`src/rtl/rr_port_arbiter.sv`:
```
// rr_port_arbiter: registered arbiter for a single router output port.
// Selects one of NUM_INPUTS input channels (round-robin or fixed priority),
// holds the output locked to that channel from head flit to tail flit,
// and tracks downstream buffer credits so no flit is sent without space.

module rr_port_arbiter #(
  parameter int NUM_INPUTS = 3,
  parameter int CREDITS    = 4,
  parameter int RR_MODE    = 1
) (
  input  logic                            clk,
  input  logic                            reset,
  input  logic [NUM_INPUTS-1:0]           req,
  input  logic [NUM_INPUTS-1:0]           tail,
  input  logic                            credit_return,
  output logic [NUM_INPUTS-1:0]           grant,
  output logic [$clog2(NUM_INPUTS)-1:0]   grant_sel,
  output logic                            grant_valid,
  output logic [NUM_INPUTS-1:0]           ack,
  output logic [$clog2(CREDITS+1)-1:0]    credit_count,
  output logic                            credit_err
);

  localparam int SEL_W = $clog2(NUM_INPUTS);
  localparam int CNT_W = $clog2(CREDITS+1);
  localparam logic [CNT_W-1:0] FULL_CREDITS = CNT_W'(CREDITS);
  localparam logic [SEL_W-1:0] LAST_INPUT   = SEL_W'(NUM_INPUTS-1);

  typedef enum logic {IDLE, LOCKED} state_t;

  state_t                 state_q, state_d;
  logic [NUM_INPUTS-1:0]  grant_q, grant_d;
  logic [SEL_W-1:0]       sel_q, sel_d;
  logic                   valid_q, valid_d;
  logic [SEL_W-1:0]       ptr_q, ptr_d;
  logic [CNT_W-1:0]       count_q, count_d;
  logic                   err_q, err_d;

  logic [SEL_W-1:0]       winner;
  logic                   xfer;
  logic                   tail_xfer;

  // A flit moves only while locked, the owner is presenting one, and space exists downstream.
  assign xfer      = (state_q == LOCKED) && req[sel_q] && (count_q != '0);
  assign tail_xfer = xfer && tail[sel_q];

  assign ack          = xfer ? grant_q : '0;
  assign grant        = grant_q;
  assign grant_sel    = sel_q;
  assign grant_valid  = valid_q;
  assign credit_count = count_q;
  assign credit_err   = err_q;

  // Pick the winning input: first requester at or after the pointer, or the highest index in fixed mode.
  always_comb begin
    int               idx;
    logic [SEL_W-1:0] idx_sel;
    logic             found;
    winner  = '0;
    idx     = 0;
    idx_sel = '0;
    found   = 1'b0;
    if (RR_MODE != 0) begin
      for (int i = 0; i < NUM_INPUTS; i++) begin
        idx = int'(ptr_q) + i;
        if (idx >= NUM_INPUTS) idx = idx - NUM_INPUTS;
        idx_sel = SEL_W'(idx);
        if (!found && req[idx_sel]) begin
          winner = idx_sel;
          found  = 1'b1;
        end
      end
    end else begin
      for (int i = 0; i < NUM_INPUTS; i++) begin
        if (req[SEL_W'(i)]) winner = SEL_W'(i);
      end
    end
  end

  // Next-state logic for the lock FSM and the round-robin pointer.
  always_comb begin
    state_d = state_q;
    grant_d = grant_q;
    sel_d   = sel_q;
    valid_d = valid_q;
    ptr_d   = ptr_q;
    case (state_q)
      IDLE: begin
        if (|req) begin
          grant_d         = '0;
          grant_d[winner] = 1'b1;
          sel_d           = winner;
          valid_d         = 1'b1;
          state_d         = LOCKED;
        end
      end
      LOCKED: begin
        if (tail_xfer) begin
          grant_d = '0;
          sel_d   = '0;
          valid_d = 1'b0;
          state_d = IDLE;
          if (RR_MODE != 0) begin
            if (sel_q == LAST_INPUT) ptr_d = '0;
            else                     ptr_d = sel_q + SEL_W'(1);
          end
        end
      end
      default: state_d = IDLE;
    endcase
  end

  // Credit counter: spend one per flit, regain one per return; a return into a full counter is an error.
  always_comb begin
    count_d = count_q;
    err_d   = err_q;
    case ({xfer, credit_return})
      2'b10: count_d = count_q - CNT_W'(1);
      2'b01: begin
        if (count_q == FULL_CREDITS) err_d = 1'b1;
        else                         count_d = count_q + CNT_W'(1);
      end
      default: count_d = count_q;
    endcase
  end

  // State registers; reset drops any lock and refills the credit pool.
  always_ff @(posedge clk or negedge reset) begin
    if (!reset) begin
      state_q <= IDLE;
      grant_q <= '0;
      sel_q   <= '0;
      valid_q <= 1'b0;
      ptr_q   <= '0;
      count_q <= FULL_CREDITS;
      err_q   <= 1'b0;
    end else begin
      state_q <= state_d;
      grant_q <= grant_d;
      sel_q   <= sel_d;
      valid_q <= valid_d;
      ptr_q   <= ptr_d;
      count_q <= count_d;
      err_q   <= err_d;
    end
  end

endmodule

```
`config.mk`:
```
export PLATFORM = asap7
export DESIGN_NAME = rr_port_arbiter
export DESIGN_NICKNAME = d
export VERILOG_FILES = /design/src/rtl/rr_port_arbiter.sv
export SDC_FILE = /design/constraint.sdc
export NUM_CORES = 1
export LEC_CHECK = 0
export ABC_AREA = 1
export ABC_CLOCK_PERIOD_IN_PS = 480
export BUFFER_PORTS_ARGS = -buffer_cell BUFx2_ASAP7_75t_R
export CAP_MARGIN = 10
export CORE_MARGIN = 2
export CORE_UTILIZATION = 40
export CORNER = WC
export DETAILED_ROUTE_END_ITERATION = 12
export PLACE_DENSITY = 0.65
export SYNTH_ARGS = -nofsm -noshare
export SYNTH_HDL_FRONTEND = slang
export SYNTH_SLANG_ARGS = --single-unit
```
`constraint.sdc`:
```
# times in ps, capacitances in fF
create_clock -name clk -period 480 [get_ports clk]
set_input_delay 72 -clock clk [delete_from_list [all_inputs] [get_ports clk]]
set_output_delay 72 -clock clk [all_outputs]
set_load 10 [all_outputs]
```
==> impl_metrics.toml <==
[run_status]
status = "finished, final reports clean"

[synthesis]
yosysWarnings = 1
postSynth.topFlopCell = "DFFASRHQNx1"
postSynthRegisterBits = 11
synth_top_area_cell = "DFFASRHQNx1"
synth_area_leaders = "DFFASRHQNx1 (32%), NOR2x1 (6.7%), NAND3x1 (6.2%)"
syn_area_um2 = 13.0
synth.avg_cell_area_um2 = 0.128
syn_inst = 102
netlist.area_leader.share_pct = 32.0
async_reset_ff_share_pct = 100
synth_sequential_area_ratio_pct = 32.0
synth.distinct_cells = 29

[timing]
grt_setup_unrepaired = "false"
fin_worst_skew_ps = 4.22
finalWorstPathRequiredPeriod_ps = 466
layout_worst_path_cycle_share_pct = 97.1
setup_viol = 0
hold_viol_final = 0
timing_worst_slew_pin_value_ps = 86.3
setup_total_negative_slack_ps = 0
final_max_slew_viols = 0
max_slew_margin_pct = 73.0
highest_achievable_clock_rate_mhz = 2150

[clocking]
cts_hold_buf = 0
cts.htree.levels = 1
clock_tree.root_cell = "BUFx2"
tritoncts = "built"
cts-buffers-inserted = 3
clock-sinks = 11
cts.clk_slew.worst_paths_ps = 33
clk-insertion-delay-late_ps = 59
clock_path_buffers = 2

[final_layout]
fillerInstances = 179
antennaDiodeCount = 0
regArea_um2 = 4.17
number_of_nets_in_the_layout = 150
post_route_cells_drive_above_1_share_pct = 35.3
postLayoutCoreUtil_pct = 54.5
area_growth_syn_to_layout_pct = 26.7
multi_input_comb_area_um2 = 7.12

[route]
firstDrtPassIters = 2
drc = 0
first_iter_violations = 2
wl_per_cell_um = 1.40
ant_nets = 0
routed-via-count = 940
wirelength_um = 251
detail_route.vias_per_cell = 5.25

[critical_path]
type_of_origin_of_the_critical_path = "register"
critical_path.max_fanout = 6
timing.critical_path.from = "grant[1]$_DFFE_PN0P_"
end_kind = "primary output"
critical_path_arrival_ps = 394
critPathRequiredTime_ps = 408
worst_r2r_startpoint = "grant[1]$_DFFE_PN0P_"
crit_type = "register to primary output"

[placement]
port-buffer-count = 21
dpl.hpwl_um = 211
place.gp.congestion = 0.471

[floorplan]
die_area_um2 = 94.2
dieWidth_um = 9.71
std_cell_rows = 20
die_h_um = 9.71
floorplan.initialDensity_pct = 43.0
ioPinCount = 22
std_cell_core_area_um2 = 30.3

[worst_hold_path]
hold_path.class = "input port to async pin"

[run]
cap_violations = 0

[global_routing]
grt_usage_pct = 3.29
global_route_wire_length_before_repair_um = 412
grt_pass1_vias = 934
aggregate_global_routing_overflow = 0
grt_max_degree = 12

[power_and_ir_drop]
leakage_uw = 0.160
max-vdd-ir-drop_v = 0.00788
power.density_nw_per_um2 = 12300
[cell families after synthesis]
kind of cell | after synthesis | synth area share [%]
compound gates | 21 | 18.3
xor+xnor | 2 | 2.57
fa+ha+maj | 1 | 1.57
buf+inv | 27 | 13.1
flops | 11 | 32.0
other cells | 1 | 0.336
simple gates | 39 | 32.1
[report_power, final]
part	leakage [uW]	switching, uW	total [uW]	internal [uW]
Combinational	0.129	96.2	146	49.8
Clock	0.00377	7.07	13.6	6.56
Sequential	0.0277	7.35	43.1	35.7
[flip-flops by register name, indices dropped and copies added (netlist names)]
name / count
credit_count: 3
grant: 3
ptr_q: 2
state_q: 1
credit_err: 1
grant_valid: 1
[per-stage QoR]
step	area [um2]	instances	hold slack, ps	worst slack, ps	total power (uW)
CTS	16.4	179	10.6	4.41	204
global route	16.5	179	9.03	0.0460	211
detailed placement	15.9	172	84.0	18.1	188
finish	16.5	179	11.2	14.1	203
floorplan	13.5	112	29.2	-24.5	170
global placement	15.9	172	83.6	28.9	187
[per-layer routing]
layer / wire, um / vias to the layer above / GRT usage, %
M1: - / 376 / -
M2: 104 / 506 / 7.09
M3: 116 / 45 / 6.14
M4: 19 / 13 / 1.50
M5: 11 / 0 / 1.35
M6: 0 / 0 / 0
M7: 0 / - / 0
[critical path, stage by stage (launching register included)]
cell and delay (ps):
DFFASRHQNx1 105, BUFx3 47, INVx8 16, NAND2x2 12, AOI21x1 20, OAI21x1 18, BUFx2 46, NOR2x1 20
BUFx3 48
[path summary, 6_finish.rpt]
check | to | slack (ps) | depth (start not counted)
min in group clk | credit_err$_DFFE_PN0P_ | 79 | 3
hold / removal | ptr_q[1]$_DFFE_PN0P_ | 11 | 1
setup / recovery | ack[2] | 14 | 8
max in group asynchronous | credit_count[2]$_DFFE_PN1P_ | 417 | 1
hold reg to reg | credit_count[0]$_DFFE_PN0P_ | 95 | 1
setup reg to reg | credit_count[2]$_DFFE_PN1P_ | 29 | 12
[cells in the mapped netlist, drive strengths merged (2+ instances only)]
cell type	n
OA21	3
NAND2	12
OR5	2
INV	23
AO21	5
OAI21	5
NAND3	5
AND2	3
BUF	4
AOI21	6
NOR2	11
DFFASRHQN	11
XOR2	2
AND3	5
[cells in the final DEF, fill, tap and decap left out, types with 2 or more instances in the layout]
cell and count:
BUFx3 4, AND2x4 2, NAND2x2 3, AOI21x1 6, DFFASRHQNx1 11, AND3x1 5
INVx1 17, BUFx2 26, NAND2x1 9, NOR2x1 10, INVx2 3, OR5x1 2
OAI21x1 5, AO21x1 5, TIEHIx1 11, OA21x2 3, NAND3x1 5
[timing repair]
action                     in CTS  in global routing
setup endpoints to repair       3                  3
setup buffers                   3                  0
gates resized for setup         0                  4
[cell type report]
type / count / area share, %
multi-input combinational: 63 / 43.1
tie: 11 / 2.91
inverter: 23 / 7.41
clock buffer: 4 / 1.77
timing repair buffer: 27 / 12.5
sequential: 11 / 25.2
tap: 40 / 7.06
Note: power is estimated with default switching activity, not from simulation.
